This design was run with modified .lib files in place of the original ASAP7 PDK's. Gate delays, capacitances and power were changed (see the excerpt below), so these are not the results of the original ASAP7. The PDK's .lef, .gds and wire RC files are unchanged.

### config.mk
export PLATFORM = asap7
export DESIGN_NAME = bfp_ws_mul_seq
export DESIGN_NICKNAME = d
export VERILOG_FILES = /design/src/rtl/bfp_pkg.sv /design/src/rtl/bfp_multiplier.sv /design/src/rtl/bfp_ws_mul_seq.sv
export SDC_FILE = /design/constraint.sdc
export NUM_CORES = 1
export LEC_CHECK = 0
export ABC_CLOCK_PERIOD_IN_PS = 640
export BUFFER_PORTS_ARGS = -buffer_cell BUFx2_ASAP7_75t_R
export CAP_MARGIN = 0
export CORE_MARGIN = 1
export CORE_UTILIZATION = 61
export CORNER = TC
export DETAILED_ROUTE_END_ITERATION = 16
export PLACE_DENSITY = 0.95
export SLEW_MARGIN = 30
export SYNTH_ARGS = -nofsm -noshare
export SYNTH_HDL_FRONTEND = slang
export SYNTH_SLANG_ARGS = --single-unit
export TC_NLDM_LIB_FILES = /design/modified/asap7sc7p5t_AO_RVT_TT_nldm_211120.lib /design/modified/asap7sc7p5t_INVBUF_RVT_TT_nldm_220122.lib /design/modified/asap7sc7p5t_OA_RVT_TT_nldm_211120.lib /design/modified/asap7sc7p5t_SIMPLE_RVT_TT_nldm_211120.lib /design/modified/asap7sc7p5t_SEQ_RVT_TT_nldm_220123.lib
### constraint.sdc
# times in ps, capacitances in fF
create_clock -name i_clk -period 640 [get_ports i_clk]
set_input_delay 128 -clock i_clk [delete_from_list [all_inputs] [get_ports i_clk]]
set_output_delay 128 -clock i_clk [all_outputs]
set_load 2 [all_outputs]
### src/rtl/bfp_pkg.sv
// Shared widths and sequencer state type for the BFP weight-stationary multiplier.
package bfp_pkg;

  localparam int GRPSIZE       = 16;
  localparam int BFPEXPSIZE    = 8;
  localparam int BFPMANSIZE    = 4;
  localparam int MULBFPMANSIZE = (BFPMANSIZE - 1) * 2;

  typedef enum logic [1:0] {
    IDLE   = 2'd0,
    LOAD_W = 2'd1,
    STREAM = 2'd2,
    DRAIN  = 2'd3
  } seq_state_t;

endpackage

### src/rtl/bfp_multiplier.sv
// Combinational BFP group multiplier: exponent sum plus per-element sign/magnitude product.
module bfp_multiplier #(
  parameter int GRPSIZE       = bfp_pkg::GRPSIZE,
  parameter int BFPEXPSIZE    = bfp_pkg::BFPEXPSIZE,
  parameter int BFPMANSIZE    = bfp_pkg::BFPMANSIZE,
  parameter int MULBFPMANSIZE = bfp_pkg::MULBFPMANSIZE
) (
  input  logic [BFPEXPSIZE-1:0]            w_exp,
  input  logic [GRPSIZE*BFPMANSIZE-1:0]    w_man,
  input  logic [BFPEXPSIZE-1:0]            a_exp,
  input  logic [GRPSIZE*BFPMANSIZE-1:0]    a_man,
  output logic [BFPEXPSIZE:0]              prod_exp,
  output logic [GRPSIZE-1:0]               prod_sign,
  output logic [GRPSIZE*MULBFPMANSIZE-1:0] prod_man
);

  localparam int MAGW = BFPMANSIZE - 1;

  assign prod_exp = {1'b0, w_exp} + {1'b0, a_exp};

  // Zero magnitudes keep their XOR sign; no normalisation is applied.
  always_comb begin
    prod_sign = '0;
    prod_man  = '0;
    for (int i = 0; i < GRPSIZE; i++) begin
      prod_sign[i] = w_man[i*BFPMANSIZE + MAGW] ^ a_man[i*BFPMANSIZE + MAGW];
      prod_man[i*MULBFPMANSIZE +: MULBFPMANSIZE] =
        MULBFPMANSIZE'(w_man[i*BFPMANSIZE +: MAGW]) * MULBFPMANSIZE'(a_man[i*BFPMANSIZE +: MAGW]);
    end
  end

endmodule

### src/rtl/bfp_ws_mul_seq.sv
// Weight-stationary sequencer: holds one weight group and streams activation groups
// through the BFP multiplier into a single backpressured result register.
module bfp_ws_mul_seq
  import bfp_pkg::*;
#(
  parameter int GRPSIZE       = bfp_pkg::GRPSIZE,
  parameter int BFPEXPSIZE    = bfp_pkg::BFPEXPSIZE,
  parameter int BFPMANSIZE    = bfp_pkg::BFPMANSIZE,
  parameter int MULBFPMANSIZE = bfp_pkg::MULBFPMANSIZE,
  parameter int CNTW          = 8
) (
  input  logic                             i_clk,
  input  logic                             i_rst,
  input  logic                             i_start,
  input  logic [CNTW-1:0]                  i_num_grp,
  input  logic                             i_w_valid,
  output logic                             o_w_ready,
  input  logic [BFPEXPSIZE-1:0]            i_w_E,
  input  logic [GRPSIZE*BFPMANSIZE-1:0]    i_w_M,
  input  logic                             i_a_valid,
  output logic                             o_a_ready,
  input  logic [BFPEXPSIZE-1:0]            i_a_E,
  input  logic [GRPSIZE*BFPMANSIZE-1:0]    i_a_M,
  output logic                             o_rslt_valid,
  input  logic                             i_rslt_ready,
  output logic [GRPSIZE-1:0]               o_rslt_sign,
  output logic [BFPEXPSIZE:0]              o_rslt_exp,
  output logic [GRPSIZE*MULBFPMANSIZE-1:0] o_rslt_man,
  output logic                             o_rslt_last,
  output logic                             o_busy,
  output logic                             o_done
);

  seq_state_t                       state, state_nxt;
  logic [CNTW-1:0]                  rem;
  logic                             w_ready, a_ready, done_set;
  logic                             w_hs, a_hs, rslt_hs;

  logic [BFPEXPSIZE-1:0]            w_exp_p0;
  logic [GRPSIZE*BFPMANSIZE-1:0]    w_man_p0;
  logic [BFPEXPSIZE:0]              mul_exp;
  logic [GRPSIZE-1:0]               mul_sign;
  logic [GRPSIZE*MULBFPMANSIZE-1:0] mul_man;

  logic                             vld_p1, last_p1, done_p1;
  logic [BFPEXPSIZE:0]              rslt_exp_p1;
  logic [GRPSIZE-1:0]               rslt_sign_p1;
  logic [GRPSIZE*MULBFPMANSIZE-1:0] rslt_man_p1;

  assign w_hs    = w_ready && i_w_valid;
  assign a_hs    = a_ready && i_a_valid;
  assign rslt_hs = vld_p1 && i_rslt_ready;

  always_ff @(posedge i_clk) begin
    if (i_rst) state <= IDLE;
    else       state <= state_nxt;
  end

  always_comb begin
    state_nxt = state;
    w_ready   = 1'b0;
    a_ready   = 1'b0;
    done_set  = 1'b0;
    case (state)
      IDLE: begin
        if (i_start) begin
          if (i_num_grp != '0) state_nxt = LOAD_W;
          else                 done_set  = 1'b1;
        end
      end
      LOAD_W: begin
        w_ready = 1'b1;
        if (i_w_valid) state_nxt = STREAM;
      end
      STREAM: begin
        a_ready = (rem != '0) && (!vld_p1 || i_rslt_ready);
        if (a_ready && i_a_valid && rem == CNTW'(1)) state_nxt = DRAIN;
      end
      DRAIN: begin
        if (rslt_hs && last_p1) begin
          state_nxt = IDLE;
          done_set  = 1'b1;
        end
      end
      default: state_nxt = IDLE;
    endcase
  end

  always_ff @(posedge i_clk) begin
    if (i_rst) begin
      rem     <= '0;
      done_p1 <= 1'b0;
    end else begin
      done_p1 <= done_set;
      if (state == IDLE && i_start) rem <= i_num_grp;
      else if (a_hs)                rem <= rem - CNTW'(1);
    end
  end

  // Stage p0: stationary weight register.
  always_ff @(posedge i_clk) begin
    if (i_rst) begin
      w_exp_p0 <= '0;
      w_man_p0 <= '0;
    end else if (w_hs) begin
      w_exp_p0 <= i_w_E;
      w_man_p0 <= i_w_M;
    end
  end

  bfp_multiplier #(
    .GRPSIZE       (GRPSIZE),
    .BFPEXPSIZE    (BFPEXPSIZE),
    .BFPMANSIZE    (BFPMANSIZE),
    .MULBFPMANSIZE (MULBFPMANSIZE)
  ) u_mul (
    .w_exp     (w_exp_p0),
    .w_man     (w_man_p0),
    .a_exp     (i_a_E),
    .a_man     (i_a_M),
    .prod_exp  (mul_exp),
    .prod_sign (mul_sign),
    .prod_man  (mul_man)
  );

  // Stage p1: result register; a new accept overwrites a result handshaken in the same cycle.
  always_ff @(posedge i_clk) begin
    if (i_rst) begin
      vld_p1       <= 1'b0;
      last_p1      <= 1'b0;
      rslt_exp_p1  <= '0;
      rslt_sign_p1 <= '0;
      rslt_man_p1  <= '0;
    end else if (a_hs) begin
      vld_p1       <= 1'b1;
      last_p1      <= (rem == CNTW'(1));
      rslt_exp_p1  <= mul_exp;
      rslt_sign_p1 <= mul_sign;
      rslt_man_p1  <= mul_man;
    end else if (rslt_hs) begin
      vld_p1  <= 1'b0;
      last_p1 <= 1'b0;
    end
  end

  assign o_w_ready    = w_ready;
  assign o_a_ready    = a_ready;
  assign o_rslt_valid = vld_p1;
  assign o_rslt_last  = last_p1;
  assign o_rslt_exp   = rslt_exp_p1;
  assign o_rslt_sign  = rslt_sign_p1;
  assign o_rslt_man   = rslt_man_p1;
  assign o_busy       = (state != IDLE);
  assign o_done       = done_p1;

endmodule

### asap7_excerpts/config.mk
# Excerpt of asap7/config.mk
# The design's config.mk overrides what is set with ?=.
export DONT_USE_CELLS          = *x1p*_ASAP7* *xp*_ASAP7*
export DONT_USE_CELLS          += SDF* ICG*
export MIN_ROUTING_LAYER       ?= M2
export MIN_CLK_ROUTING_LAYER   ?= M4
export MAX_ROUTING_LAYER       ?= M7
### asap7_excerpts/tech.lef
# Excerpt of asap7/lef/asap7_tech_1x_201209.lef
LAYER M2
  TYPE ROUTING ;
  DIRECTION HORIZONTAL ;
  WIDTH 0.018 ;
  PITCH 0.045 0.036 ;
END M2
LAYER M3
  TYPE ROUTING ;
  DIRECTION VERTICAL ;
  PITCH 0.036 ;
  WIDTH 0.018 ;
END M3
LAYER M4
  TYPE ROUTING ;
  DIRECTION HORIZONTAL ;
  PITCH 0.048 ;
  WIDTH 0.024 ;
END M4
LAYER M5
  TYPE ROUTING ;
  DIRECTION VERTICAL ;
  PITCH 0.048 ;
  WIDTH 0.024 ;
END M5
LAYER M6
  TYPE ROUTING ;
  DIRECTION HORIZONTAL ;
  PITCH 0.064 ;
  WIDTH 0.032 ;
END M6
LAYER M7
  TYPE ROUTING ;
  DIRECTION VERTICAL ;
  PITCH 0.064 ;
  WIDTH 0.032 ;
  TYPE ROUTING ;
  DIRECTION VERTICAL ;
END M7
# Excerpt of asap7/lef/asap7sc7p5t_28_R_1x_220121a.lef
SITE asap7sc7p5t
  CLASS CORE ;
  SIZE 0.054 BY 0.270 ;
END asap7sc7p5t
### asap7_excerpts/setRC.tcl
# Excerpt of asap7/setRC.tcl
# Resistance in kohm and capacitance in fF, per um of wire. Final timing uses extracted values instead.
set_layer_rc -layer M2 -resistance 4.62311E-02 -capacitance 1.84542E-01
set_layer_rc -layer M3 -resistance 3.63251E-02 -capacitance 1.53955E-01
set_layer_rc -layer M4 -resistance 2.03083E-02 -capacitance 1.89434E-01
set_layer_rc -layer M5 -resistance 1.93005E-02 -capacitance 1.71593E-01
set_layer_rc -layer M6 -resistance 1.18619E-02 -capacitance 1.76146E-01
set_layer_rc -layer M7 -resistance 1.25311E-02 -capacitance 1.47030E-01
set_wire_rc -signal -resistance 3.23151E-02 -capacitance 1.73323E-01
set_wire_rc -clock -resistance 5.13971E-02 -capacitance 1.44549E-01
### asap7_excerpts/modified/cells.lib
/* modified .lib: these are not the original PDK's values */
/* Excerpt of the modified library that the flow read. Cells: for some kinds of gate, the type with
   the most total area after synthesis (run 1). Some cells of the worst setup path after synthesis
   (run 1) are included. Delay tables are given for some arcs of that path, cut to the rows and
   columns near its slews and loads. Further tables are examples, with their first few index points
   only. All files have the units and conditions of the first. Other cells, attributes and tables
   are omitted. */
/* /design/modified/asap7sc7p5t_AO_RVT_TT_nldm_211120.lib (modified) */
library (asap7sc7p5t_AO_RVT_TT_nldm_211120) {
  delay_model : table_lookup;
  capacitive_load_unit (1,ff);
  leakage_power_unit : "1pW";
  time_unit : "1ps";
  voltage_unit : "1V";
  input_threshold_pct_fall : 50;
  input_threshold_pct_rise : 50;
  nom_voltage : 0.7;
  output_threshold_pct_fall : 50;
  output_threshold_pct_rise : 50;
  slew_lower_threshold_pct_fall : 10;
  slew_lower_threshold_pct_rise : 10;
  slew_upper_threshold_pct_fall : 90;
  slew_upper_threshold_pct_rise : 90;
  lu_table_template (delay_template_7x7_x1) {
    variable_1 : input_net_transition;
    variable_2 : total_output_net_capacitance;
  }
  power_lut_template (power_template_7x7_x1) {
    variable_1 : input_transition_time;
    variable_2 : total_output_net_capacitance;
  }
  cell (AO21x1_ASAP7_75t_R) {
    area : 0.08748;
    leakage_power () {
      value : 116.48;
    }
    pin (Y) {
      direction : output;
      function : "(A1 * A2) + (B)";
      timing () {
        related_pin : "A1";
        timing_sense : positive_unate;
        timing_type : combinational;
        cell_rise (delay_template_7x7_x1) {
          index_1 ("5, 10");
          index_2 ("0.72, 1.44");
          values ( \
            "15.4822, 18.521", \
            "16.511, 19.5483" \
          );
        }
      }
      internal_power () {
        related_pin : "B";
        when : "(!A1 * !A2)";
        rise_power (power_template_7x7_x1) {
          index_1 ("5, 10, 20");
          index_2 ("0.72, 1.44");
          values ( \
            "0.0737826, 0.076742", \
            "0.0707458, 0.073538", \
            "0.0677703, 0.0701236" \
          );
        }
      }
    }
    pin (A1) {
      direction : input;
      capacitance : 0.467061;
    }
    pin (A2) {
      direction : input;
      capacitance : 0.478817;
    }
    pin (B) {
      direction : input;
      capacitance : 0.479419;
    }
  }
}
/* /design/modified/asap7sc7p5t_INVBUF_RVT_TT_nldm_220122.lib (modified) */
library (asap7sc7p5t_INVBUF_RVT_TT_nldm_211120) {
  lu_table_template (delay_template_7x7_x1) {
    variable_1 : input_net_transition;
    variable_2 : total_output_net_capacitance;
  }
  cell (BUFx2_ASAP7_75t_R) {
    area : 0.0729;
    leakage_power () {
      value : 80.4913;
    }
    pin (Y) {
      direction : output;
      function : "A";
      timing () {
        related_pin : "A";
        timing_sense : positive_unate;
        timing_type : combinational;
        cell_rise (delay_template_7x7_x1) {
          index_1 ("10, 20, 40, 80, 160");
          index_2 ("2.88, 5.76");
          values ( \
            "16.4452, 21.0019", \
            "18.8811, 23.336", \
            "22.9696, 27.4709", \
            "28.4811, 33.0151", \
            "35.8677, 40.4759" \
          );
        }
      }
    }
    pin (A) {
      direction : input;
      capacitance : 0.512908;
    }
  }
  cell (INVx1_ASAP7_75t_R) {
    area : 0.04374;
    leakage_power () {
      value : 38.8807;
    }
    pin (Y) {
      direction : output;
      function : "!A";
      timing () {
        related_pin : "A";
        timing_sense : negative_unate;
        timing_type : combinational;
        cell_rise (delay_template_7x7_x1) {
          index_1 ("5, 10, 20");
          index_2 ("0.72, 1.44, 2.88");
          values ( \
            "6.56179, 9.34919, 14.7967", \
            "8.26439, 11.0351, 16.4473", \
            "11.0135, 14.5052, 20.1064" \
          );
        }
      }
    }
    pin (A) {
      direction : input;
      capacitance : 0.43395;
    }
  }
}
/* /design/modified/asap7sc7p5t_OA_RVT_TT_nldm_211120.lib (modified) */
library (asap7sc7p5t_OA_RVT_TT_nldm_211120) {
  lu_table_template (delay_template_7x7_x1) {
    variable_1 : input_net_transition;
    variable_2 : total_output_net_capacitance;
  }
  power_lut_template (power_template_7x7_x1) {
    variable_1 : input_transition_time;
    variable_2 : total_output_net_capacitance;
  }
  cell (OA211x2_ASAP7_75t_R) {
    area : 0.11664;
    leakage_power () {
      value : 85.5608;
    }
    pin (Y) {
      direction : output;
      function : "(A1 * B * C) + (A2 * B * C)";
      timing () {
        related_pin : "A1";
        timing_sense : positive_unate;
        timing_type : combinational;
        cell_rise (delay_template_7x7_x1) {
          index_1 ("5, 10, 20");
          index_2 ("1.44, 2.88");
          values ( \
            "27.6122, 32.0065", \
            "29.0911, 33.4909", \
            "32.3396, 36.7236" \
          );
        }
      }
      internal_power () {
        related_pin : "C";
        when : "(!A1 * A2 * B)";
        rise_power (power_template_7x7_x1) {
          index_1 ("5, 10, 20");
          index_2 ("1.44, 2.88, 5.76");
          values ( \
            "0.173328, 0.179022, 0.186296", \
            "0.171513, 0.177335, 0.185108", \
            "0.17022, 0.175595, 0.182902" \
          );
        }
      }
    }
    pin (A1) {
      direction : input;
      capacitance : 0.517378;
    }
    pin (A2) {
      direction : input;
      capacitance : 0.547922;
    }
    pin (B) {
      direction : input;
      capacitance : 0.417441;
    }
    pin (C) {
      direction : input;
      capacitance : 0.428721;
    }
  }
}
/* /design/modified/asap7sc7p5t_SIMPLE_RVT_TT_nldm_211120.lib (modified) */
library (asap7sc7p5t_SIMPLE_RVT_TT_nldm_211120) {
  lu_table_template (delay_template_7x7_x1) {
    variable_1 : input_net_transition;
    variable_2 : total_output_net_capacitance;
  }
  cell (AND2x2_ASAP7_75t_R) {
    area : 0.08748;
    leakage_power () {
      value : 94.3652;
    }
    pin (Y) {
      direction : output;
      function : "(A * B)";
    }
    pin (A) {
      direction : input;
      capacitance : 0.492993;
    }
    pin (B) {
      direction : input;
      capacitance : 0.536848;
    }
  }
  cell (AND3x1_ASAP7_75t_R) {
    area : 0.08748;
    pin (Y) {
      direction : output;
      function : "(A * B * C)";
      timing () {
        related_pin : "B";
        timing_sense : positive_unate;
        timing_type : combinational;
        cell_fall (delay_template_7x7_x1) {
          index_1 ("10, 20, 40");
          index_2 ("1.44, 2.88, 5.76");
          values ( \
            "21.8894, 27.5105, 38.3639", \
            "25.8043, 31.4335, 42.3188", \
            "31.7922, 37.5485, 48.4851" \
          );
        }
      }
    }
    pin (A) {
      direction : input;
      capacitance : 0.60155;
    }
    pin (B) {
      direction : input;
      capacitance : 0.564075;
    }
    pin (C) {
      direction : input;
      capacitance : 0.563336;
    }
  }
  cell (AND4x1_ASAP7_75t_R) {
    area : 0.10206;
    pin (Y) {
      direction : output;
      function : "(A * B * C * D)";
      timing () {
        related_pin : "D";
        timing_sense : positive_unate;
        timing_type : combinational;
        cell_rise (delay_template_7x7_x1) {
          index_1 ("5, 10, 20");
          index_2 ("1.44, 2.88, 5.76");
          values ( \
            "38.8113, 46.8457, 60.9699", \
            "39.8554, 47.8836, 62.0119", \
            "41.6399, 49.6626, 63.7822" \
          );
        }
      }
    }
    pin (A) {
      direction : input;
      capacitance : 0.606512;
    }
    pin (B) {
      direction : input;
      capacitance : 0.563571;
    }
    pin (C) {
      direction : input;
      capacitance : 0.56029;
    }
    pin (D) {
      direction : input;
      capacitance : 0.579135;
    }
  }
  cell (MAJx2_ASAP7_75t_R) {
    area : 0.13122;
    leakage_power () {
      value : 94.3877;
    }
    pin (Y) {
      direction : output;
      function : "(A * B) + (A * C) + (B * C)";
      timing () {
        related_pin : "A";
        timing_sense : positive_unate;
        timing_type : combinational;
        cell_rise (delay_template_7x7_x1) {
          index_1 ("5, 10");
          index_2 ("1.44, 2.88");
          values ( \
            "18.7536, 22.0814", \
            "20.0302, 23.3513" \
          );
        }
      }
    }
    pin (A) {
      direction : input;
      capacitance : 0.442237;
    }
    pin (B) {
      direction : input;
      capacitance : 0.834505;
    }
    pin (C) {
      direction : input;
      capacitance : 0.709667;
    }
  }
  cell (NAND2x1_ASAP7_75t_R) {
    area : 0.08748;
    leakage_power () {
      value : 84.849;
    }
    pin (Y) {
      direction : output;
      function : "(!A) + (!B)";
    }
    pin (A) {
      direction : input;
      capacitance : 0.782245;
    }
    pin (B) {
      direction : input;
      capacitance : 0.782361;
    }
  }
  cell (NAND2x2_ASAP7_75t_R) {
    area : 0.1458;
    pin (Y) {
      direction : output;
      function : "(!A) + (!B)";
      timing () {
        related_pin : "A";
        timing_sense : negative_unate;
        timing_type : combinational;
        cell_rise (delay_template_7x7_x1) {
          index_1 ("40, 80, 160");
          index_2 ("2.88, 5.76");
          values ( \
            "31.8571, 40.4285", \
            "43.6984, 55.2463", \
            "60.3909, 76.0966" \
          );
        }
      }
    }
    pin (A) {
      direction : input;
      capacitance : 1.51842;
    }
    pin (B) {
      direction : input;
      capacitance : 1.61122;
    }
  }
  cell (NOR2x1_ASAP7_75t_R) {
    area : 0.08748;
    leakage_power () {
      value : 51.6996;
    }
    pin (Y) {
      direction : output;
      function : "(!A * !B)";
      timing () {
        related_pin : "A";
        timing_sense : negative_unate;
        timing_type : combinational;
        cell_rise (delay_template_7x7_x1) {
          index_1 ("5, 10, 20");
          index_2 ("0.72, 1.44, 2.88");
          values ( \
            "7.50189, 9.76969, 14.2373", \
            "8.71725, 11.003, 15.4938", \
            "10.6469, 13.1903, 17.7052" \
          );
        }
      }
    }
    pin (A) {
      direction : input;
      capacitance : 1.0314;
    }
    pin (B) {
      direction : input;
      capacitance : 1.0477;
    }
  }
  cell (OR3x1_ASAP7_75t_R) {
    area : 0.08748;
    leakage_power () {
      value : 69.1505;
    }
    pin (Y) {
      direction : output;
      function : "(A) + (B) + (C)";
      timing () {
        related_pin : "A";
        timing_sense : positive_unate;
        timing_type : combinational;
        cell_rise (delay_template_7x7_x1) {
          index_1 ("5, 10");
          index_2 ("0.72, 1.44, 2.88");
          values ( \
            "14.236, 17.5105, 23.7333", \
            "16.029, 19.2973, 25.53" \
          );
        }
      }
    }
    pin (A) {
      direction : input;
      capacitance : 0.585594;
    }
    pin (B) {
      direction : input;
      capacitance : 0.547531;
    }
    pin (C) {
      direction : input;
      capacitance : 0.547815;
    }
  }
  cell (XOR2x2_ASAP7_75t_R) {
    area : 0.16038;
    leakage_power () {
      value : 172.292;
    }
    pin (Y) {
      direction : output;
      function : "(A * !B) + (!A * B)";
      timing () {
        related_pin : "A";
        timing_sense : positive_unate;
        timing_type : combinational;
        when : "!B";
        cell_rise (delay_template_7x7_x1) {
          index_1 ("5, 10");
          index_2 ("1.44, 2.88");
          values ( \
            "26.6529, 31.1731", \
            "28.0487, 32.5658" \
          );
        }
      }
    }
    pin (A) {
      direction : input;
      capacitance : 0.681419;
    }
    pin (B) {
      direction : input;
      capacitance : 0.719303;
    }
  }
}
/* /design/modified/asap7sc7p5t_SEQ_RVT_TT_nldm_220123.lib (modified) */
library (asap7sc7p5t_SEQ_RVT_TT_nldm_220123) {
  lu_table_template (delay_template_7x7) {
    variable_1 : input_net_transition;
    variable_2 : total_output_net_capacitance;
  }
  power_lut_template (passive_power_template_7x1) {
    variable_1 : input_transition_time;
  }
  cell (DFFHQNx1_ASAP7_75t_R) {
    area : 0.2916;
    leakage_power () {
      value : 112.571;
    }
    pin (QN) {
      direction : output;
      function : "IQN";
      timing () {
        related_pin : "CLK";
        timing_sense : non_unate;
        timing_type : rising_edge;
        cell_fall (delay_template_7x7) {
          index_1 ("5, 10, 20");
          index_2 ("1.44, 2.88, 5.76, 11.52");
          values ( \
            "40.5033, 47.1559, 57.097, 73.6022", \
            "41.8932, 48.5465, 58.4878, 74.989", \
            "44.5115, 51.1634, 61.1073, 77.6142" \
          );
        }
      }
    }
    pin (CLK) {
      direction : input;
      capacitance : 0.427262;
      internal_power () {
        when : "(!D * !QN)";
        fall_power (passive_power_template_7x1) {
          index_1 ("5, 10, 20");
          values ( \
            "0.407424, 0.404988, 0.400799" \
          );
        }
      }
    }
    pin (D) {
      direction : input;
      capacitance : 0.50294;
    }
    ff (IQN,IQNN) {
      clocked_on : "CLK";
      next_state : "!D";
    }
  }
}
(results with the modified .lib)
## Yosys cells after proc, flatten, opt, wreduce, memory -nomap -nowiden

Index checks and enable logic that the tools add are counted.

| word-level totals | value |
|---|---|
| register bits after elaboration | 206 |
| word-level logic and storage cells | 87 |
| output and inout bits | 127 |
| input port bits | 158 |

| operators by class | value |
|---|---|
| reductions and logical operators | 17 |
| multiply operators | 16 |
| equality and inequality tests | 9 |
| bitwise logic cells | 16 |
| $add $sub $neg | 2 |
| multiplexer cells | 17 |

Operators by type and width:

| cell | number |
|---|---|
| multiplier 3 x 3 -> 6 bit | 16 |
| 2-to-1 mux 8 bit | 2 |
| nonzero test 8 bit | 2 |
| XOR 1 bit | 16 |
| 2-to-1 mux 2 bit | 5 |
| != test 2 bit (second input constant) | 5 |
| adder 8 x 8 -> 9 bit | 1 |
| == test 8 x 1 -> 1 bit (second input constant) | 1 |
| logical AND 1 bit | 8 |
| 2-to-1 mux 1 bit | 8 |
| one-hot mux 2 bit (4 select lines) | 1 |
| subtractor 8 x 1 -> 8 bit (second input constant) | 1 |
| nonzero test 2 bit | 3 |
| AND reduction 5 bit | 1 |
| == test 2 bit (second input constant) | 2 |
| == test 2 x 1 -> 1 bit (second input constant) | 1 |
| logical NOT 2 bit | 1 |
| one-hot mux 1 bit (2 select lines) | 1 |
| logical NOT 1 bit | 1 |
| logical OR 1 bit | 1 |

## Depth between registers and ports, before layout

Gate-level depths: netlist (run 1).

| logic depth | value |
|---|---|
| depth in word-level cells | 7 |
| mapped depth | 9 |
| depth with buffers taken out | 9 |

## Hierarchy

From an unflattened synthesis (run 1), not the netlist that was laid out.

| second synthesis, totals | value |
|---|---|
| cell total of the unflattened synthesis | 1475 |
| area total of the unflattened synthesis | 178.605 um^2 |

Modules (own cells, without submodules):

| module | cells an instance | instances | seq. area each (um^2) | area an instance (um^2) |
|---|---|---|---|---|
| bfp_ws_mul_seq | 968 | 1 | 60.070 | 124.061 |
| bfp_multiplier | 507 | 1 | 0.000 | 54.544 |

## Worst setup path before layout (run 1)

OpenSTA, ideal clock, no wires.

| timing path | value |
|---|---|
| path kind | reg-to-output |
| start | register rem[1] |
| end | output port o_a_ready |
| arrival | 220.6 ps |
| cell stages (with the launch flop) | 6 |
| data required time | 512.0 ps |
| path buffers | 2 |
| path slack | 291.4 ps |
| cells stage by stage | DFFHQNx1 -> AND3x1 -> NAND2x2 -> BUFx2 -> BUFx2 -> AND4x1 |

| between the ends | value |
|---|---|
| word-level cells in the longest chain between the ends | 3 |

Ends and longest elaborated chain:

| what | RTL line | RTL |
|---|---|---|
| from (decl) | bfp_ws_mul_seq.sv:35 | `logic [CNTW-1:0] rem;` |
| from (signal assigned) | bfp_ws_mul_seq.sv:95 | `if (state == IDLE && i_start) rem <= i_num_grp;` |
| from (signal assigned) | bfp_ws_mul_seq.sv:96 | `else if (a_hs) rem <= rem - CNTW'(1);` |
| nonzero test 8 bit | bfp_ws_mul_seq.sv:76 | `a_ready = (rem != '0) && (!vld_p1 \|\| i_rslt_ready);` |
| logical AND 1 bit | bfp_ws_mul_seq.sv:76 |  |
| 2-to-1 mux 1 bit | bfp_ws_mul_seq.sv:64 | `case (state)` |
| to (decl) | bfp_ws_mul_seq.sv:21 | `output logic o_a_ready,` |

No other way between the ends.

## Final worst setup path (run 1)

Ends and elaborated chain as after synthesis.

## The excerpt's cells in the synthesized netlist (run 1)

Cells by type:

| cell type | number | total area (um^2) |
|---|---|---|
| DFFHQNx1 | 206 | 60.070 |
| OA211x2 | 254 | 29.627 |
| AO21x1 | 163 | 14.259 |
| INVx1 | 255 | 11.154 |
| NAND2x1 | 79 | 6.911 |
| BUFx2 | 80 | 5.832 |
| XOR2x2 | 34 | 5.453 |
| AND2x2 | 59 | 5.161 |
| MAJx2 | 37 | 4.855 |
| AND3x1 | 45 | 3.937 |
| OR3x1 | 40 | 3.499 |
| NOR2x1 | 19 | 1.662 |
| AND4x1 | 5 | 0.510 |
| NAND2x2 | 1 | 0.146 |
| other types (19) | 132 | 19.333 |
| all cells | 1409 | 172.408 |

## Worst setup path after synthesis (run 1), arc by arc

OpenSTA, ideal clock, no wires.

| start of the path | value |
|---|---|
| path kind | reg-to-output |
| clock arrival at the launching flip-flop | 0.0 ps |

Arc by arc:

| cell type | timing arc | edges | input transition (ps) | fanout | load (fF) | arc delay (ps) | output arrival (ps) |
|---|---|---|---|---|---|---|---|
| DFFHQNx1 | CLK to QN | rise to fall | 0.0 | 5 | 3.20 | 46.9 | 46.9 |
| AND3x1 | B to Y | fall to fall | 29.6 | 6 | 4.89 | 42.0 | 88.8 |
| NAND2x2 | A to Y | fall to rise | 40.7 | 8 | 5.00 | 38.4 | 127.2 |
| BUFx2 | A to Y | rise to rise | 43.7 | 10 | 5.03 | 26.9 | 154.1 |
| BUFx2 | A to Y | rise to rise | 19.6 | 10 | 4.92 | 21.9 | 176.0 |
| AND4x1 | D to Y | rise to rise | 18.8 | 1 | 2.00 | 44.5 | 220.6 |

| at the end point | value |
|---|---|
| arrival | 220.6 ps |
| data required time | 512.0 ps |
| path slack | 291.4 ps |

(results with the modified .lib)
==> flow_metrics.env, run 1 <==
export IMPL_status="complete, no violations"
export IMPL_critPathMaxStageDelay_ps=82
export IMPL_yosys_warnings=1
export IMPL_netlist_instances=1409
export IMPL_cts_root_buf="BUFx4"
export IMPL_portBuffers=284
export IMPL_end_kind="primary output"
export IMPL_wl_um=3990
export IMPL_final_min_clock_period_ps=451
export IMPL_avgSynthCellArea_um2=0.122
export IMPL_r2r_end="o_rslt_man[85]"
export IMPL_synth_seq_area_share=0.348
export IMPL_syn_num_nets=1584
export IMPL_finalMaxSlewViolations=0
export IMPL_netlist_area_leader_share=0.348
export IMPL_synthTopCellsByArea="DFFHQNx1 35%, OA211x2 17%, AO21x1 8.3%"
export IMPL_hold_depth=2
export IMPL_start_util=0.625
export IMPL_drt_m2_wl_um=1300
export IMPL_insertedDiodeCount=0
export IMPL_hp_class="reg -> reg"
export IMPL_worstHoldEndpoint="o_rslt_exp[6]"
export IMPL_syn_area_um2=172
export IMPL_crit_type="reg -> out"
export IMPL_die_w_um=18.8
export IMPL_p_leak_nw=124
export IMPL_reg2reg_depth=7
export IMPL_n_fill_cell=1291
export IMPL_die_y_um=18.8
export IMPL_hold_viol_final=0
export IMPL_async_flop_share=0
export IMPL_io_pins=285
export IMPL_final_util=0.718
export IMPL_cap_violations=0
export IMPL_multi_input_area_um2=95.4
export IMPL_hold_path_startpoint="o_rslt_exp[6]"
export IMPL_clock_path_buffers=3
export IMPL_drt_vias_per_instance=7.89
export IMPL_postCtsHoldBufs=0
export IMPL_path_cells="AND3x1, NAND2x2, AND4x1, BUFx2"
export IMPL_grt_pass1_wl_um=6210
export IMPL_synth_seq_cells=206
export IMPL_rsz0062_at_grt="no"
export IMPL_cts_tree="built"
export IMPL_cts_resized_gates=0
export IMPL_cp_arrival_ps=323
export IMPL_vdd_ir_drop_max_mv=1.37
export IMPL_crit_fanout=32
export IMPL_drive_above_1_share=0.470
export IMPL_postRouteAntennaNets=0
export IMPL_period_share=0.704
export IMPL_yosys_most_used_dff="DFFHQNx1"
export IMPL_fin_hold_ws_ps=57.3
export IMPL_fmax_mhz=2220
export IMPL_final_setup_viol_count=0
export IMPL_grt_usage=0.129
export IMPL_syn2layout_area_growth_pct=14.8
export IMPL_grt_pass1_vias=12900
export IMPL_cp_startpoint="rem[1]"
export IMPL_post_route_drc_count=0
export IMPL_coreArea_um2=276
export IMPL_dp_cells=1744
export IMPL_grt_overflow=0
export IMPL_dieArea_um2=354
export IMPL_wl_per_cell_um=2.23
export IMPL_r2r_setup_slack_ps=196
export IMPL_final_nets=1826
export IMPL_clk_pin_slew_worst_paths_ps=12
export IMPL_clock_skew_final_ps=5.12
export IMPL_seq_area_um2=60.1
export IMPL_ctsHtreeMaxLevel=1
export IMPL_rr_startpoint="rem[1]"
export IMPL_crit_path_top_delay_cell="NAND2x2"
export IMPL_worst_setup_path_start_kind="flop"
export IMPL_powerDensity_nw_per_um2=3760
export IMPL_grt_max_degree=106
export IMPL_cts_setup_buffers=0
export IMPL_rows=61
export IMPL_numCtsBuffers=25
export IMPL_timing_slew_headroom=0.419
export IMPL_yosysUniqueCellTypes=33
export IMPL_dr_wl_m3_um=1900
export IMPL_worstPathRequired_ps=512
export IMPL_firstDrtPassIters=4
export IMPL_vias=14100
export IMPL_worst_pin_slew_ps=186
export IMPL_yosysTopAreaCell="DFFHQNx1"
export IMPL_place_hpwl_um=2880
export IMPL_drt_first_iter_violations=395
export IMPL_final_cells=1791
export IMPL_wl_m4_um=589
export IMPL_tns_ps=0
export IMPL_cts_sinks=206
export IMPL_place_gp_congestion=0.574
export IMPL_clk_latency_ps=69
-- cell usage in the layout, fill, tap and decap left out, drive strengths merged, types with 28 or more instances in the layout --
cell type	count
XNOR2	28
OA211	254
MAJ	37
NAND2	80
INV	274
BUF	320
AO21	163
AND3	45
DFFHQN	206
OR3	40
XOR2	34
AND2	60
-- metal layers --
layer | global-route usage | vias to the layer above | share of wire
M1 | - | 5344 | -
M2 | 0.281 | 7463 | 0.33
M3 | 0.260 | 1131 | 0.48
M4 | 0.0504 | 190 | 0.15
M5 | 0.0400 | 0 | 0.049
M6 | 0 | 0 | 0
M7 | 0 | - | 0
-- stage by stage --
step | power [mW] | setup slack (ps) | area (µm²)
after floorplan | 0.476 | 291 | 172
after CTS | 0.743 | 193 | 197
after detailed placement | 0.520 | 212 | 192
final | 0.745 | 189 | 198
after global routing | 0.768 | 180 | 198
after global placement | 0.516 | 218 | 192
-- worst max-delay path by stage --
stage	end	slack, ps	cells past startpoint
3_3_place_gp	rem[1]	218	8
4_1_cts	o_a_ready	193	4
5_1_grt	o_a_ready	180	4
2_1_floorplan	o_a_ready	291	5
3_5_place_dp	rem[1]	212	8
6_report	o_a_ready	189	4
-- flip-flops by register name, summed over array words and instances (netlist names) --
name / flops
o_rslt_valid: 1
o_done: 1
rem: 8
state: 2
w_exp_p0: 8
o_rslt_last: 1
o_rslt_exp: 9
o_rslt_man: 96
o_rslt_sign: 16
w_man_p0: 64
-- kinds of logic after synthesis --
group,Yosys count,share of synthesized area
compound gates,472,0.300
simple gates,280,0.147
buf+inv,335,0.0985
fa+ha+maj,54,0.0483
flops,206,0.348
xor+xnor,62,0.0578
-- worst max-delay path, delay by kind of cell (launching register included) --
| kind | cells | cell delay [ps] |
|---|---|---|
| buf+inv | 1 | 18 |
| simple gates | 3 | 179 |
| flops | 1 | 52 |
-- final cells by class --
cell class	instances	share of cell area
inverter	255	0.0565
timing repair buffer	295	0.112
tap	122	0.0180
clock inverter	20	0.00729
sequential	206	0.303
multi-input combinational	868	0.482
clock buffer	25	0.0210
-- power breakdown --
group / switching [mW] / internal (mW) / leakage, nW
clock network: 0.130 / 0.0982 / 4.23
logic: 0.112 / 0.0907 / 97.2
registers: 0.0137 / 0.300 / 22.3
total: 0.256 / 0.489 / 124
-- Yosys cell counts, drive strengths merged, types with 17 or more instances --
cell	number
AND2	60
AND3	45
AO21	163
BUF	80
DFFHQN	206
FA	17
INV	255
MAJ	37
NAND2	80
NOR2	19
OA211	254
OR3	40
OR4	18
XNOR2	28
XOR2	34
No activity file was read; power rests on OpenSTA's default activity.
==> run 2, diff against run 1 <==
ABC_CLOCK_PERIOD_IN_PS = 410   (was 640)
CORE_UTILIZATION = 51   (was 61)
PLACE_DENSITY = 0.86   (was 0.95)
clock period = 410 ps   (was 640 ps; I/O delays follow)
(results with the modified .lib)
==> run 2 against run 1 <==
Net effect: highest routed layer is now M7; count of clock-buffer cells in the layout is 2 higher; worst hold slack worse by 26 ps; via count fell by 1.8%; clock skew up 2.8 ps; sequential cell count unchanged; critical path type unchanged; design area rose by 0.18%.
==> flow_metrics.env, run 2 (synthesized netlist as in run 1, its figures left out) <==
export IMPL_status="complete, no violations"
export IMPL_clk_latency_ps=72
export IMPL_final_nets=1828
export IMPL_final_min_clock_period_ps=369
export IMPL_dr_wl_m3_um=1920
export IMPL_place_hpwl_um=2950
export IMPL_timing_slew_headroom=0.354
export IMPL_n_fill_cell=1708
export IMPL_crit_path_top_delay_cell="NAND2x2"
export IMPL_vias=13900
export IMPL_post_route_drc_count=0
export IMPL_crit_fanout=14
export IMPL_largest_reg_flops=96
export IMPL_dieArea_um2=416
export IMPL_drive_above_1_share=0.473
export IMPL_cts_resized_gates=0
export IMPL_place_gp_congestion=0.573
export IMPL_drt_first_iter_violations=384
export IMPL_p_leak_nw=124
export IMPL_wl_m4_um=592
export IMPL_final_util=0.597
export IMPL_period_share=0.901
export IMPL_clock_skew_final_ps=7.96
export IMPL_grt_max_degree=101
export IMPL_grt_overflow=0
export IMPL_cts_root_buf="BUFx4"
export IMPL_hold_viol_final=0
export IMPL_cp_startpoint="rem[1]"
export IMPL_path_buf_inv=1
export IMPL_seq_area_um2=60.1
export IMPL_clock_path_buffers=3
export IMPL_start_util=0.519
export IMPL_numCtsBuffers=26
export IMPL_final_common_cell="BUFx2"
export IMPL_multi_input_area_um2=95.4
export IMPL_ctsHtreeMaxLevel=1
export IMPL_end_kind="primary output"
export IMPL_worst_pin_slew_ps=207
export IMPL_postCtsHoldBufs=0
export IMPL_io_pins=285
export IMPL_worst_setup_path_start_kind="flop"
export IMPL_syn2layout_area_growth_pct=15.0
export IMPL_grt_usage=0.114
export IMPL_portBuffers=284
export IMPL_insertedDiodeCount=0
export IMPL_clk_pin_slew_worst_paths_ps=12
export IMPL_rsz0062_at_grt="no"
export IMPL_vdd_ir_drop_max_mv=1.82
export IMPL_wl_um=4050
export IMPL_cp_arrival_ps=287
export IMPL_drt_vias_per_instance=7.67
export IMPL_postRouteAntennaNets=0
export IMPL_crit_type="reg -> out"
export IMPL_drt_m2_wl_um=1350
export IMPL_coreArea_um2=332
export IMPL_firstDrtPassIters=6
export IMPL_finalMaxSlewViolations=0
export IMPL_cap_violations=0
export IMPL_powerDensity_nw_per_um2=5950
export IMPL_final_setup_viol_count=0
export IMPL_hp_class="in -> reg"
export IMPL_total_power_mw=1.18
export IMPL_die_w_um=20.4
export IMPL_path_cells="AND3x1, NAND2x2, AND4x1, BUFx2"
export IMPL_worstPathRequired_ps=328
export IMPL_grt_pass1_vias=12900
export IMPL_rows=67
export IMPL_wl_per_cell_um=2.24
export IMPL_critPathMaxStageDelay_ps=56
export IMPL_layout_common_cells="284 x BUFx2, 256 x INVx1, 254 x OA211x2, 206 x DFFHQNx1, 163 x AO21x1"
export IMPL_fmax_mhz=2710
export IMPL_cts_sinks=206
export IMPL_rr_startpoint="rem[1]"
export IMPL_cp_top_family="simple AND/OR/NAND/NOR gates"
export IMPL_cts_tree="built"
export IMPL_grt_pass1_wl_um=6270
export IMPL_die_y_um=20.4
export IMPL_tns_ps=0
export IMPL_hold_path_startpoint="i_rst"
export IMPL_cts_setup_buffers=0
run 2: cell types whose count changed in the layout (fill, tap and decap cells not counted), sizes merged:
cell,delta
BUF,+3
CKINVDC,-1
INV,+2
run 2: worst paths after layout:
kind                                       end  slack, ps  cells after the start
worst max-delay path                 o_a_ready         41                      4
worst min register to register   o_rslt_exp[6]         57                      2
worst min-delay path              o_rslt_valid         32                      2
worst max register to register  o_rslt_man[55]         58                      6
run 2: stage by stage:
| step | hold WS [ps] | std cells | area [µm²] | setup WS, ps |
|---|---|---|---|---|
| 3_5_place_dp | 55.5 | 1759 | 193 | 68.9 |
| 6_report | 31.6 | 1807 | 198 | 40.7 |
| 3_3_place_gp | 55.0 | 1759 | 193 | 70.7 |
| 4_1_cts | 29.4 | 1807 | 198 | 42.5 |
| 2_1_floorplan | 53.0 | 1409 | 172 | 107 |
| 5_1_grt | 27.4 | 1807 | 198 | 31.2 |
run 2: worst register-to-register path, delay by kind of cell (launching register included):
family | cells | stage delay [ps]
AO/OA/AOI/OAI | 1 | 38
buffers and inverters | 1 | 22
flip-flops | 1 | 51
AND/OR/NAND/NOR | 4 | 235
run 2: layer usage:
layer | global-route usage | part of all wire
M2 | 0.251 | 0.33
M3 | 0.232 | 0.47
M4 | 0.0436 | 0.15
M5 | 0.0286 | 0.045
M6 | 0 | 0
M7 | 0.00109 | 0.00099
run 2: area by class of cell:
class | count | share of cell area
clock buffer | 27 | 0.0227
clock inverter | 21 | 0.00654
inverter | 255 | 0.0564
multi-input combinational | 868 | 0.481
sequential | 206 | 0.303
tap | 134 | 0.0197
timing repair buffer | 296 | 0.111
run 2: report_power, final:
group	switching (mW)	internal (mW)
logic	0.174	0.141
clock network	0.211	0.165
registers	0.0213	0.468
total	0.406	0.773
==> run 3, diff against run 2 <==
GPL_TIMING_DRIVEN = 0   (was default)
(results with the modified .lib)
==> run 3 against run 2 <==
Net effect: worst setup slack worse by 17 ps; non-clock buffer count is 68 higher; global-route usage is 1.6 points higher; critical path depth is 2 higher; maximum frequency is 4.4% lower; design area is 2.0% higher; total power is 0.14% higher; register-to-register slack better by 29 ps; count of clock-buffer cells in the layout is 2 lower; largest cell class unchanged; sequential cell count stayed put; core utilization is 1.2 points higher.
==> flow_metrics.env, run 3 (synthesized netlist as in run 1, its figures left out) <==
export IMPL_cp_arrival_ps=304
export IMPL_period_share=0.942
export IMPL_cts_tree="built"
export IMPL_crit_path_top_delay_cell="DFFHQNx1"
export IMPL_placed_area_um2=197
export IMPL_io_pins=285
export IMPL_portBuffers=283
export IMPL_drt_vias_per_instance=7.66
export IMPL_layout_common_cells="363 x BUFx2, 260 x INVx1, 254 x OA211x2, 206 x DFFHQNx1, 163 x AO21x1"
export IMPL_ctsHtreeMaxLevel=1
export IMPL_grt_max_degree=12
export IMPL_hold_viol_final=0
export IMPL_cpMostUsedCell="BUFx2"
export IMPL_crit_fanout=10
export IMPL_cap_violations=0
export IMPL_insertedDiodeCount=0
export IMPL_path_buf_inv=3
export IMPL_worst_setup_path_start_kind="flop"
export IMPL_path_cells="AND5x1, NAND2x2, BUFx2, BUFx2, AND4x1, BUFx2"
export IMPL_drt_m2_wl_um=1550
export IMPL_firstDrtPassIters=4
export IMPL_dr_wl_m3_um=2180
export IMPL_status="complete, no violations"
export IMPL_vias=14300
export IMPL_wl_um=4600
export IMPL_finalMaxSlewViolations=0
export IMPL_final_area_um2=202
export IMPL_grt_usage=0.130
export IMPL_clock_skew_final_ps=4.97
export IMPL_rsz0062_at_grt="no"
export IMPL_clk_latency_ps=70
export IMPL_die_w_um=20.4
export IMPL_largest_reg_flops=96
export IMPL_p_leak_nw=126
export IMPL_critPathMaxStageDelay_ps=53
export IMPL_syn2layout_area_growth_pct=17.3
export IMPL_rows=67
export IMPL_dieArea_um2=416
export IMPL_cts_root_buf="BUFx4"
export IMPL_drt_first_iter_violations=462
export IMPL_crit_type="reg -> out"
export IMPL_end_kind="primary output"
export IMPL_drive_above_1_share=0.490
export IMPL_final_min_clock_period_ps=386
export IMPL_die_y_um=20.4
export IMPL_place_hpwl_um=3540
export IMPL_final_common_cell="BUFx2"
export IMPL_final_nets=1895
export IMPL_numCtsBuffers=25
export IMPL_cp_top_family="simple AND/OR/NAND/NOR gates"
export IMPL_hp_class="in -> reg"
export IMPL_place_gp_congestion=0.597
export IMPL_wl_m4_um=656
export IMPL_postCtsHoldBufs=0
export IMPL_grt_overflow=0
export IMPL_coreArea_um2=332
export IMPL_clk_pin_slew_worst_paths_ps=12
export IMPL_timing_slew_headroom=0.551
export IMPL_postRouteAntennaNets=0
export IMPL_fmax_mhz=2590
export IMPL_wl_per_cell_um=2.46
export IMPL_worstPathRequired_ps=328
export IMPL_clock_path_buffers=3
export IMPL_grt_pass1_vias=13300
export IMPL_grt_pass1_wl_um=6940
export IMPL_vdd_ir_drop_max_mv=1.92
export IMPL_post_route_drc_count=0
export IMPL_powerDensity_nw_per_um2=5840
export IMPL_tns_ps=0
export IMPL_final_setup_viol_count=0
export IMPL_cts_sinks=206
export IMPL_start_util=0.519
export IMPL_worst_pin_slew_ps=144
-- run 3: cell count changes in the layout (fill, tap and decap cells not counted), moves of 2 or more --
cell / previous run / this run
BUFx2: 284 / 363
BUFx3: 8 / 1
BUFx6f: 4 / 0
BUFx8: 24 / 22
INVx1: 256 / 260
INVx2: 12 / 9
INVx3: 8 / 3
-- run 3: worst paths after layout --
check           startpoint            end  slack, ps  depth (start not counted)
max                 rem[6]      o_a_ready         24                          6
min                  i_rst   o_rslt_valid         32                          2
max reg2reg       state[0]   w_man_p0[59]         88                          7
min reg2reg  o_rslt_exp[6]  o_rslt_exp[6]         56                          2
-- run 3: stage by stage --
| stage | hold WS, ps | cells | utilization | setup WS, ps | total power [mW] |
|---|---|---|---|---|---|
| 2_1_floorplan | 53.0 | 1409 | - | 107 | 0.742 |
| 3_3_place_gp | 54.9 | 1826 | 0.593 | 62.5 | 0.825 |
| 3_5_place_dp | 55.7 | 1826 | 0.593 | 59.9 | 0.830 |
| 4_1_cts | 29.6 | 1870 | 0.609 | 10.8 | 1.18 |
| 5_1_grt | 28.3 | 1870 | 0.609 | 11.1 | 1.22 |
| 6_report | 32.1 | 1870 | 0.609 | 23.6 | 1.18 |
-- run 3: report_power, final --
| group | switching (mW) | total [mW] | internal [mW] |
|---|---|---|---|
| logic | 0.186 | 0.336 | 0.149 |
| registers | 0.0208 | 0.488 | 0.468 |
| clock network | 0.207 | 0.357 | 0.150 |
| total | 0.413 | 1.18 | 0.767 |
-- run 3: layer usage --
layer,up-vias,share of wire,GRT usage
M1,5482,-,-
M2,7582,0.34,0.295
M3,1074,0.47,0.267
M4,180,0.14,0.0400
M5,2,0.046,0.0336
M6,0,0,0
M7,-,0,0
-- run 3: repair_timing --
item	CTS	global route
pin swaps	1	0
setup endpoints to repair	1	1
hold endpoints to repair	0	0
setup buffers	1	0
resized for setup	0	1
-- run 3: final cells by class --
type	instances	area, µm²
fillers	1721	130
multi-input cells	868	95.4
flip-flops and latches	206	60.1
repair buffers	284	20.7
inverters	255	11.2
plain buffers	80	5.83
clock buffers	25	4.16
well taps	134	3.91
clock inverters	18	1.05
